### config.mk
export PLATFORM = asap7
export DESIGN_NAME = pio_host_ctrl
export DESIGN_NICKNAME = d
export VERILOG_FILES = /design/src/rtl/pio_host_ctrl.sv
export SDC_FILE = /design/constraint.sdc
export NUM_CORES = 1
export LEC_CHECK = 0
export ABC_AREA = 1
export BUFFER_PORTS_ARGS = -buffer_cell BUFx2_ASAP7_75t_R
export CORE_MARGIN = 2.5
export CORE_UTILIZATION = 51
export CORNER = BC
export DETAILED_ROUTE_END_ITERATION = 8
export HOLD_SLACK_MARGIN = 10.0
export PLACE_DENSITY = 0.83
export SYNTH_ARGS = -nofsm -noshare
export SYNTH_HDL_FRONTEND = slang
export SYNTH_SLANG_ARGS = --single-unit
export TNS_END_PERCENT = 10
### constraint.sdc
# times in ps, capacitances in fF
create_clock -name clk_i -period 310 [get_ports clk_i]
set_input_delay 15.5 -clock clk_i [delete_from_list [all_inputs] [get_ports clk_i]]
set_output_delay 15.5 -clock clk_i [all_outputs]
set_load 1 [all_outputs]
### src/rtl/pio_host_ctrl.sv
// Host sequencer for one pio: streams program ROM, replays config ROM, then round-robin TX push / RX pull arbitration.
// All outputs registered; requesters are stalled by full/empty flags and a one-cycle per-machine holdoff after each grant.
module pio_host_ctrl #(
  parameter int         PROG_LEN  = 32,
  parameter int         CONF_LEN  = 10,
  parameter logic [3:0] ACT_INSTR = 4'd1,
  parameter logic [3:0] ACT_PUSH  = 4'd4,
  parameter logic [3:0] ACT_PULL  = 4'd5,
  parameter int         PULL_LAT  = 1
) (
  input  logic         clk_i,
  input  logic         reset_i,
  input  logic         reload_i,
  output logic [4:0]   prog_addr_o,
  input  logic [15:0]  prog_data_i,
  output logic [4:0]   conf_addr_o,
  input  logic [37:0]  conf_data_i,
  output logic [31:0]  din_o,
  output logic [4:0]   index_o,
  output logic [3:0]   action_o,
  output logic [1:0]   mindex_o,
  input  logic [3:0]   full_i,
  input  logic [3:0]   empty_i,
  input  logic [31:0]  dout_i,
  input  logic [3:0]   push_req_i,
  input  logic [127:0] push_data_i,
  output logic [3:0]   push_ack_o,
  input  logic [3:0]   pull_req_i,
  output logic [3:0]   pull_ack_o,
  output logic         pull_valid_o,
  output logic [1:0]   pull_id_o,
  output logic [31:0]  pull_data_o,
  output logic         ready_o
);

  localparam logic [1:0] ST_LOAD = 2'd0;
  localparam logic [1:0] ST_CONF = 2'd1;
  localparam logic [1:0] ST_RUN  = 2'd2;

  localparam logic [5:0] PROG_N    = 6'(PROG_LEN);
  localparam logic [5:0] PROG_LAST = 6'(PROG_LEN - 1);
  localparam logic [5:0] CONF_N    = 6'(CONF_LEN);

  logic [1:0]  state_q, state_d;
  logic [5:0]  cnt_q, cnt_d;
  logic [4:0]  prog_addr_q, prog_addr_d;
  logic [4:0]  conf_addr_q, conf_addr_d;
  logic [31:0] din_q, din_d;
  logic [4:0]  index_q, index_d;
  logic [3:0]  action_q, action_d;
  logic [1:0]  mindex_q, mindex_d;
  logic [3:0]  push_ack_q, push_ack_d;
  logic [3:0]  pull_ack_q, pull_ack_d;
  logic        pull_valid_q, pull_valid_d;
  logic [1:0]  pull_id_q, pull_id_d;
  logic [31:0] pull_data_q, pull_data_d;
  logic        ready_q, ready_d;
  logic [1:0]  rr_q, rr_d;
  logic [3:0]  toggle_q, toggle_d;
  logic        pull_issue;

  logic [PULL_LAT-1:0]       pipe_vld_q, pipe_vld_d;
  logic [PULL_LAT-1:0][1:0]  pipe_id_q, pipe_id_d;

  logic [3:0] push_ok, pull_ok, elig;
  logic       gnt_vld, gnt_op;
  logic [1:0] gnt_id;

  // The ack register doubles as the "granted last cycle" holdoff mask.
  assign push_ok = push_req_i & ~full_i;
  assign pull_ok = pull_req_i & ~empty_i;
  assign elig    = (push_ok | pull_ok) & ~(push_ack_q | pull_ack_q);

  always_comb begin
    gnt_vld = 1'b0;
    gnt_id  = rr_q;
    for (int k = 3; k >= 0; k--) begin
      if (elig[rr_q + 2'(k)]) begin
        gnt_vld = 1'b1;
        gnt_id  = rr_q + 2'(k);
      end
    end
    gnt_op = (push_ok[gnt_id] && pull_ok[gnt_id]) ? ~toggle_q[gnt_id] : pull_ok[gnt_id];
  end

  always_comb begin
    state_d     = state_q;
    cnt_d       = cnt_q;
    prog_addr_d = prog_addr_q;
    conf_addr_d = conf_addr_q;
    din_d       = '0;
    index_d     = '0;
    action_d    = '0;
    mindex_d    = '0;
    push_ack_d  = '0;
    pull_ack_d  = '0;
    rr_d        = rr_q;
    toggle_d    = toggle_q;
    pull_issue  = 1'b0;
    case (state_q)
      ST_LOAD: begin
        cnt_d = cnt_q + 6'd1;
        if (cnt_q < PROG_N) begin
          action_d = ACT_INSTR;
          index_d  = cnt_q[4:0];
          din_d    = {16'h0, prog_data_i};
          if (cnt_q < PROG_LAST) prog_addr_d = cnt_q[4:0] + 5'd1;
        end else begin
          // conf_addr has sat at 0 during LOAD, so word 0 is already on conf_data.
          action_d = conf_data_i[35:32];
          din_d    = conf_data_i[31:0];
          mindex_d = conf_data_i[37:36];
          state_d  = ST_CONF;
          cnt_d    = 6'd1;
          if (CONF_N > 6'd1) conf_addr_d = 5'd1;
        end
      end
      ST_CONF: begin
        if (cnt_q < CONF_N) begin
          action_d = conf_data_i[35:32];
          din_d    = conf_data_i[31:0];
          mindex_d = conf_data_i[37:36];
          cnt_d    = cnt_q + 6'd1;
          if (cnt_q + 6'd1 < CONF_N) conf_addr_d = 5'(cnt_q + 6'd1);
        end else begin
          state_d = ST_RUN;
          cnt_d   = '0;
        end
      end
      ST_RUN: begin
        if (reload_i) begin
          state_d     = ST_LOAD;
          cnt_d       = '0;
          prog_addr_d = '0;
          conf_addr_d = '0;
        end else if (gnt_vld) begin
          action_d           = gnt_op ? ACT_PULL : ACT_PUSH;
          mindex_d           = gnt_id;
          din_d              = gnt_op ? 32'h0 : push_data_i[{gnt_id, 5'd0} +: 32];
          push_ack_d[gnt_id] = ~gnt_op;
          pull_ack_d[gnt_id] = gnt_op;
          toggle_d[gnt_id]   = gnt_op;
          rr_d               = gnt_id + 2'd1;
          pull_issue         = gnt_op;
        end
      end
      default: state_d = ST_LOAD;
    endcase
    ready_d = (state_d == ST_RUN);
  end

  // Stage 0 loads alongside the PULL action; the last stage marks dout as valid.
  always_comb begin
    pipe_vld_d    = pipe_vld_q;
    pipe_id_d     = pipe_id_q;
    pipe_vld_d[0] = pull_issue;
    pipe_id_d[0]  = gnt_id;
    for (int k = 1; k < PULL_LAT; k++) begin
      pipe_vld_d[k] = pipe_vld_q[k-1];
      pipe_id_d[k]  = pipe_id_q[k-1];
    end
    pull_valid_d = pipe_vld_q[PULL_LAT-1];
    pull_id_d    = pipe_vld_q[PULL_LAT-1] ? pipe_id_q[PULL_LAT-1] : pull_id_q;
    pull_data_d  = pipe_vld_q[PULL_LAT-1] ? dout_i : pull_data_q;
  end

  always_ff @(posedge clk_i) begin
    if (reset_i) begin
      state_q      <= ST_LOAD;
      cnt_q        <= '0;
      prog_addr_q  <= '0;
      conf_addr_q  <= '0;
      din_q        <= '0;
      index_q      <= '0;
      action_q     <= '0;
      mindex_q     <= '0;
      push_ack_q   <= '0;
      pull_ack_q   <= '0;
      pull_valid_q <= 1'b0;
      pull_id_q    <= '0;
      pull_data_q  <= '0;
      ready_q      <= 1'b0;
      rr_q         <= '0;
      toggle_q     <= '0;
      pipe_vld_q   <= '0;
      pipe_id_q    <= '0;
    end else begin
      state_q      <= state_d;
      cnt_q        <= cnt_d;
      prog_addr_q  <= prog_addr_d;
      conf_addr_q  <= conf_addr_d;
      din_q        <= din_d;
      index_q      <= index_d;
      action_q     <= action_d;
      mindex_q     <= mindex_d;
      push_ack_q   <= push_ack_d;
      pull_ack_q   <= pull_ack_d;
      pull_valid_q <= pull_valid_d;
      pull_id_q    <= pull_id_d;
      pull_data_q  <= pull_data_d;
      ready_q      <= ready_d;
      rr_q         <= rr_d;
      toggle_q     <= toggle_d;
      pipe_vld_q   <= pipe_vld_d;
      pipe_id_q    <= pipe_id_d;
    end
  end

  assign prog_addr_o  = prog_addr_q;
  assign conf_addr_o  = conf_addr_q;
  assign din_o        = din_q;
  assign index_o      = index_q;
  assign action_o     = action_q;
  assign mindex_o     = mindex_q;
  assign push_ack_o   = push_ack_q;
  assign pull_ack_o   = pull_ack_q;
  assign pull_valid_o = pull_valid_q;
  assign pull_id_o    = pull_id_q;
  assign pull_data_o  = pull_data_q;
  assign ready_o      = ready_q;

endmodule

==> results.toml, run 1 <==
[floorplanning]
die_area_sq_um = 373
die_h_um = 19.3
num_rows = 52
coreArea_sq_um = 200
dieWidth_um = 19.3
ios = 330
initial_core_util_pct = 52.2

[sta]
tightestPinTransition_ps = 141
maxSlewViolCount = 0
finalSetupTns_ps = -371
finalHoldViolations = 0
finalCritPeriodShare_pct = 105
fin_worst_skew_ps = 4.07
setup_viol = 37
layout_min_cycle_time_ps = 325
setup_slack_ps = -15.3
grt_setup_unrepaired = "true"
relSlewSlack_pct = 55.9
fmax_ghz = 3.07
holdWs_ps = 12.4

[pwr]
p_total_mw = 1.85
powerDensity_nw_per_um2 = 10600
peakVddDrop_v = 0.00685
power_leakage_nw = 113

[critical_path]
rrSetupSlack_ps = -15
reg2reg_from = "pull_ack_o[3]"
crit-reg2reg-capture = "din_o[15]"
cp_cell_sequence = "NAND2x1 -> INVx1 -> OAI21x1 -> NAND2x1 -> AOI21x1 -> NOR2x1 -> NAND2x1 -> NAND3x1 -> BUFx6f -> AOI21x1 -> INVx1 -> AOI21x1 -> NOR2x1 -> OAI21x1 -> BUFx6f -> BUFx6f -> NAND2x1 -> AOI21x1"
crit_fanout = 8
crit_arrival_ps = 372
reg2regPathDepth = 18
max_stage_delay_ps = 42
start_kind = "flip-flop"
cp_num_buf_inv = 5
crit_type = "reg -> reg"
crit_family = "simple AND/OR/NAND/NOR gates"
worstSetupEndpointType = "flip-flop"
crit_path_top_delay_cell = "DFFHQNx1"
critPathRequiredTime_ps = 357

[worst_hold_path]
min_to = "pull_data_o[19]"
worstHoldStart = "dout_i[19]"
min_path_cells = 5
hold_path.class = "in -> reg"

[yosys]
synth_area_sq_um = 104
avgSynthCellArea_sq_um = 0.117
yosys_warnings = 1
seq_area_frac_synth_pct = 31.5
netlist_instances = 893
synth_fp_nets = 1126
synth-seq-cells = 113
yosys.cell_types.count = 25

[grt]
grt_max_degree = 39
grt-ovfl-total = 0
grt_pass1_wl_um = 5610
grt_pass1_vias = 10300
grt_usage_pct = 12.1

[finish]
final_nets = 1970
drive_above_1_share_pct = 57.5
final_common_cell = "BUFx2"
layout_common_cells = "BUFx2 (841), NAND2x1 (189), INVx1 (146)"
synthToLayoutAreaGrowth_pct = 67.3
antenna_cells = 0
design_area_sq_um = 175

[clock_network]
insertion_delay_ps = 62
cts_buffer_depth = 2
cts.sinks = 113
cts_buffers = 17
cts_root_buffer = "BUFx4"
htreeDepth = 4
cts_tree = "done"
path_clk_slew_ps = 11

[route]
drt-total-wl_um = 5200
drt_drc_violations_left = 0
drt-initial-drc-count = 319
drt_pre_antenna_iters = 4
wl_m2_um = 1240
antenna_left = 0
wl_m4_um = 953
dr_total_vias = 13100
viasPerCell = 7.08
m3_wirelength_um = 2330
wl_per_cell_um = 2.81

[run]
maxCapViolations = 0

[status]
failed_checks = "setup timing"
outcome = "finished, violations left"

[placement]
io_buffers = 329
postPlaceCellArea_sq_um = 130
hpwlAfterDp_um = 2730
place_congestion = 0.581
worst register-to-register path, stage by stage (launching register included):
cell	delay (ps)
DFFHQNx1	42
NAND2x1	20
INVx1	13
OAI21x1	13
NAND2x1	20
AOI21x1	15
NOR2x1	14
NAND2x1	18
NAND3x1	20
BUFx6f	21
AOI21x1	13
INVx1	10
AOI21x1	10
NOR2x1	12
OAI21x1	8
BUFx6f	17
BUFx6f	19
NAND2x1	15
AOI21x1	11
repair_timing:
item,in CTS,in global routing
gates resized for setup,2,12
pin swaps,2,5
setup endpoints to repair,33,37
setup buffers,1,9
endpoints found under the hold margin,77,48
hold buffers,269,242
gates cloned,0,2
final cells by class:
cell class / count / area (sq um)
timing repair buffer: 883 / 66.2
multi-input combinational: 572 / 59.7
sequential: 113 / 33.0
fill: 546 / 25.4
inverter: 150 / 6.63
clock buffer: 28 / 5.95
tap: 104 / 3.03
clock inverter: 3 / 0.248
worst max-delay path by stage:
stage | from | to | slack, ps | cells past startpoint
after floorplan | rr_q[0] | push_ack_o[1] | 18 | 15
after global placement | rr_q[0] | push_ack_o[0] | 4 | 13
after detailed placement | rr_q[0] | push_ack_o[0] | -0.9 | 13
after CTS | rr_q[0] | din_o[14] | 0.8 | 16
after global routing | rr_q[0] | din_o[1] | -17 | 17
final | pull_ack_o[3] | din_o[15] | -15 | 18
routing by layer:
metal | part of all wire (%) | track usage [%] | up-vias
M1 | - | - | 4584
M2 | 24 | 20.4 | 6422
M3 | 45 | 23.5 | 1664
M4 | 18 | 9.07 | 427
M5 | 13 | 7.04 | 8
M6 | 0 | 0 | 6
M7 | 0.25 | 0 | -
per-stage QoR:
step | instances | util [%] | setup WS, ps
2_1_floorplan | 893 | - | 18.0
3_3_place_gp | 1299 | 64.9 | 4.16
3_5_place_dp | 1299 | 64.9 | -0.859
4_1_cts | 1600 | 77.8 | 0.762
5_1_grt | 1853 | 87.3 | -17.3
6_report | 1853 | 87.3 | -15.3
registers in the layout, indices dropped and copies added, names as in the netlist, 5 cells and up:
| register | count |
|---|---|
| prog_addr_o | 5 |
| conf_addr_o | 5 |
| index_o | 5 |
| pull_data_o | 32 |
| cnt_q | 6 |
| din_o | 32 |
cells by family after synthesis:
family | synth area share [%]
buffers and inverters | 11.3
xor gates and xnor gates | 0.614
and+or+nand+nor | 25.1
AOI/OAI and AO/OA | 31.5
DFF | 31.5
power by group:
part	leakage [nW]	internal (mW)	switching, mW
registers	18.6	0.559	0.00442
clock network	5.89	0.544	0.255
logic	88.4	0.241	0.247
total	113	1.34	0.506
synth_stat cells:
| cell type | count | area, sq um |
|---|---|---|
| AOI21x1 | 97 | 11.3 |
| OR4x1 | 1 | 0.102 |
| OR3x1 | 1 | 0.0875 |
| NAND2x1 | 189 | 16.5 |
| NAND3x1 | 6 | 0.962 |
| OA211x2 | 44 | 5.13 |
| INVx1 | 147 | 6.43 |
| AND2x2 | 16 | 1.40 |
| NOR2x1 | 40 | 3.50 |
| DFFHQNx1 | 113 | 33.0 |
| NOR3x1 | 7 | 1.12 |
| AO21x1 | 45 | 3.94 |
| AND3x1 | 20 | 1.75 |
| BUFx4f | 4 | 0.467 |
| OA21x2 | 17 | 1.74 |
| XOR2x2 | 4 | 0.642 |
| BUFx3 | 7 | 0.612 |
| AOI22x1 | 48 | 7.00 |
| NAND2x2 | 2 | 0.292 |
| NOR2x2 | 3 | 0.437 |
| INVx2 | 3 | 0.175 |
| OAI21x1 | 28 | 3.27 |
| BUFx2 | 38 | 2.77 |
| BUFx6f | 9 | 1.31 |
| AO22x1 | 4 | 0.525 |
(Power assumes the default switching activity.)
==> run 2: changes to the inputs <==
Settings changed: CELL_PAD_IN_SITES_DETAIL_PLACEMENT set to 0, CELL_PAD_IN_SITES_GLOBAL_PLACEMENT set to 1, CORE_UTILIZATION 51 to 37, PLACE_DENSITY 0.83 to not set, PLACE_DENSITY_LB_ADDON set to 0.1, REMOVE_ABC_BUFFERS set to 1.
==> results.toml, run 2 (synthesis gave the netlist of run 1 again) <==
[floorplanning]
dieWidth_um = 21.8
num_rows = 61
coreArea_sq_um = 276
ios = 330
initial_core_util_pct = 37.9
die_area_sq_um = 475
die_h_um = 21.8

[grt]
grt_pass1_wl_um = 5350
grt_max_degree = 58
grt_pass1_vias = 9617
grt_usage_pct = 8.98
grt-ovfl-total = 0

[sta]
fin_worst_skew_ps = 4.26
setup_slack_ps = 8.74
finalCritPeriodShare_pct = 97.2
maxSlewViolCount = 0
grt_setup_unrepaired = "true"
fmax_ghz = 3.32
holdWs_ps = 10.7
finalHoldViolations = 0
relSlewSlack_pct = 62.5
tightestPinTransition_ps = 120
layout_min_cycle_time_ps = 301
setup_viol = 0

[route]
wl_m4_um = 758
antenna_left = 0
viasPerCell = 6.15
drt_pre_antenna_iters = 5
drt-total-wl_um = 4240
drt-initial-drc-count = 186
wl_m2_um = 1440
dr_total_vias = 12000
m3_wirelength_um = 1780
routed.top_layer = "M7"
drt_drc_violations_left = 0
wl_per_cell_um = 2.17

[pwr]
peakVddDrop_v = 0.00398
powerDensity_nw_per_um2 = 9580
power_leakage_nw = 114

[critical_path]
cp_cell_sequence = "BUFx6f -> XOR2x2 -> INVx2 -> AOI21x1 -> NOR2x1 -> NAND2x1 -> NAND3x1 -> BUFx6f -> NAND2x2 -> BUFx10 -> NAND2x1 -> AO21x1 -> AOI21x1 -> NAND2x1 -> AOI21x1"
crit_fanout = 25
worstSetupEndpointType = "flip-flop"
crit_type = "reg -> reg"
crit_arrival_ps = 350
crit_path_top_delay_cell = "DFFHQNx1"
start_kind = "flip-flop"
reg2reg_from = "rr_q[0]"
startpoint = "rr_q[0]"
max_stage_delay_ps = 49
cp_num_buf_inv = 4
crit_family = "buffers and inverters"
critPathRequiredTime_ps = 359

[placement]
post-place-ws_ps = 9.69
place_congestion = 0.551
io_buffers = 329
hpwlAfterDp_um = 2850

[finish]
antenna_cells = 0
final_common_cell = "BUFx2"
utilization_pct = 65.5
drive_above_1_share_pct = 59.3
regArea_sq_um = 33.0
layout_common_cells = "BUFx2 (926), NAND2x1 (189), INVx1 (146)"
nFillCells = 1335
final_nets = 2049
multiInputGateArea_sq_um = 59.7
synthToLayoutAreaGrowth_pct = 72.9

[worst_hold_path]
worstHoldStart = "push_data_i[87]"
hold_path.class = "in -> reg"

[clock_network]
path_clk_slew_ps = 13
cts_root_buffer = "BUFx4"
cts_tree = "done"
cts_buffers = 17
htreeDepth = 4
cts_buffer_depth = 2
insertion_delay_ps = 63
cts.sinks = 113

[run]
maxCapViolations = 0

[status]
outcome = "finished, final reports clean"
[run 2: area by class of cell]
type,instances,area share (%)
inverters,150,3.67
flip-flops and latches,113,18.3
clock inverters,14,1.28
repair buffers,962,39.7
multi-input cells,572,33.1
clock buffers,18,2.11
well taps,122,1.97
[run 2: what timing repair did]
item	CTS	global route
gates resized for setup	0	6
setup buffers	0	6
endpoints found under the setup margin	0	32
hold buffers	271	326
hold endpoints to repair	80	66
[run 2: worst paths after layout]
kind | to | slack (ps) | cells past startpoint
max reg2reg | din_o[10] | 9 | 15
min reg2reg | conf_addr_o[4] | 42 | 2
min | din_o[23] | 11 | 7
max | din_o[10] | 9 | 15
[run 2: per-layer routing]
| layer | global-route usage, % | up-vias |
|---|---|---|
| M2 | 18.0 | 6018 |
| M7 | 0 | - |
| M4 | 7.80 | 192 |
| M3 | 14.7 | 1026 |
| M6 | 0 | 6 |
| M5 | 4.41 | 6 |
| M1 | - | 4743 |
[run 2: worst register-to-register path, stage by stage, from the launching register on]
cell,delay (ps)
DFFHQNx1,49
BUFx6f,20
XOR2x2,31
INVx2,9
AOI21x1,11
NOR2x1,11
NAND2x1,14
NAND3x1,11
BUFx6f,20
NAND2x2,20
BUFx10,25
NAND2x1,20
AO21x1,20
AOI21x1,10
NAND2x1,10
AOI21x1,10
[run 2: power breakdown]
| part | total [mW] | leakage (nW) | switching, mW | internal (mW) |
|---|---|---|---|---|
| clock network | 0.683 | 4.83 | 0.300 | 0.383 |
| registers | 0.561 | 18.6 | 0.00357 | 0.558 |
| logic | 0.485 | 90.9 | 0.232 | 0.253 |
| total | 1.73 | 114 | 0.536 | 1.19 |
[run 2: per-stage QoR]
step | setup TNS [ps] | cell area (sq um) | total power, mW | std cells
floorplan | -9086 | 99.3 | 0.775 | 835
global placement | 0 | 130 | 0.900 | 1316
detailed placement | 0 | 130 | 0.900 | 1316
CTS | 0 | 156 | 1.64 | 1619
global route | -0.184 | 181 | 1.77 | 1951
finish | 0 | 181 | 1.73 | 1951
==> run 3: changes to the inputs <==
Settings changed: RECOVER_POWER set to 100.
==> results.toml, run 3 (synthesis gave the netlist of run 1 again) <==
[grt]
grtUsagem2_pct = 18.0
grt_pass1_wl_um = 5350
grt_usage_pct = 8.98
m4_usage_pct = 7.80
grt-ovfl-total = 0
grt_pass1_vias = 9617
grt_max_degree = 58
top_usage_layer = "M2"
gr-usage-m3_pct = 14.7

[sta]
grt_setup_unrepaired = "true"
finalCritPeriodShare_pct = 97.1
relSlewSlack_pct = 51.8
setup_slack_ps = 9.14
finalHoldViolations = 0
fin_worst_skew_ps = 4.22
tightestPinTransition_ps = 154
maxSlewViolCount = 0
layout_min_cycle_time_ps = 301
setup_viol = 0
fmax_ghz = 3.32

[clock_network]
insertion_delay_ps = 62
cts_root_buffer = "BUFx4"
cts_tree = "done"
cts_buffer_depth = 2
path_clk_slew_ps = 13
cts_buffers = 17
cts.sinks = 113
htreeDepth = 4

[worst_hold_path]
hold_path.class = "in -> reg"

[placement]
dp.cells = 1316
io_buffers = 329
place_congestion = 0.551
hpwlAfterDp_um = 2850
post-place-ws_ps = 9.69

[finish]
synthToLayoutAreaGrowth_pct = 72.8
final_nets = 2049
drive_above_1_share_pct = 59.3
layout_common_cells = "BUFx2 (929), NAND2x1 (189), INVx1 (146)"
antenna_cells = 0
nFillCells = 1339
final_common_cell = "BUFx2"
instances_no_fill = 1951

[pwr]
p_total_mw = 1.73
peakVddDrop_v = 0.00398
power_leakage_nw = 114
powerDensity_nw_per_um2 = 9580

[critical_path]
crit_fanout = 25
start_kind = "flip-flop"
worstSetupEndpointType = "flip-flop"
crit_type = "reg -> reg"
crit_arrival_ps = 350
critPathRequiredTime_ps = 359

[floorplanning]
die_area_sq_um = 475
dieWidth_um = 21.8
initial_core_util_pct = 37.9
coreArea_sq_um = 276
num_rows = 61
ios = 330
die_h_um = 21.8

[route]
dr_total_vias = 12000
drt_drc_violations_left = 0
viasPerCell = 6.13
drt_pre_antenna_iters = 5
drt-initial-drc-count = 183
antenna_left = 0
drt-total-wl_um = 4240
wl_per_cell_um = 2.17

[run]
maxCapViolations = 0

[status]
outcome = "finished, final reports clean"
-- run 3: layout make-up --
class	instances	area, sq um	area share (%)
timing repair buffer	962	71.5	39.6
multi-input combinational	572	59.7	33.1
sequential	113	33.0	18.3
inverter	150	6.63	3.68
clock buffer	18	3.81	2.11
tap	122	3.56	1.97
clock inverter	14	2.30	1.28
-- run 3: worst paths after layout --
| path | start | to | slack (ps) | cells after the start |
|---|---|---|---|---|
| hold reg to reg | conf_addr_o[4] | conf_addr_o[4] | 42 | 2 |
| setup / recovery | rr_q[0] | din_o[10] | 9 | 15 |
| hold / removal | push_data_i[87] | din_o[23] | 11 | 7 |
| setup reg to reg | rr_q[0] | din_o[10] | 9 | 15 |
-- run 3: what timing repair did --
| item | CTS | global route |
|---|---|---|
| setup buffers | 0 | 6 |
| hold endpoints to repair | 80 | 66 |
| hold buffers | 271 | 326 |
| resized for setup | 0 | 6 |
| endpoints found under the setup margin | 0 | 32 |
-- run 3: metrics by stage --
step | hold WS [ps] | util (%) | instance area, sq um | setup TNS (ps)
floorplan | 10.2 | - | 99.3 | -9086
global placement | 28.1 | 47.3 | 130 | 0
detailed placement | 28.2 | 47.3 | 130 | 0
CTS | -19.0 | 56.6 | 156 | 0
global route | 10.1 | 65.5 | 181 | -0.184
finish | 10.7 | 65.5 | 181 | 0
-- run 3: power by group --
part / internal [mW] / switching (mW)
clock: 0.383 / 0.300
combinational: 0.253 / 0.232
sequential: 0.558 / 0.00357
-- run 3: routing by layer --
layer  wire [um]  up-vias  part of all wire (%)
M2          1440     6005                    34
M1             -     4743                     -
M6             0        6                     0
M5           251        6                   5.9
M4           756      188                    18
M3          1780     1017                    42
M7             6        -                  0.14
-- run 3: critical path, stage by stage, from the launching register on --
cell      delay, ps
DFFHQNx1         49
BUFx6f           20
XOR2x2           30
INVx2             9
AOI21x1          11
NOR2x1           11
NAND2x1          14
NAND3x1          10
BUFx6f           20
NAND2x2          16
BUFx10           24
NAND2x1          10
AO21x1           20
AOI21x1          10
NAND2x1          10
AOI21x1          10
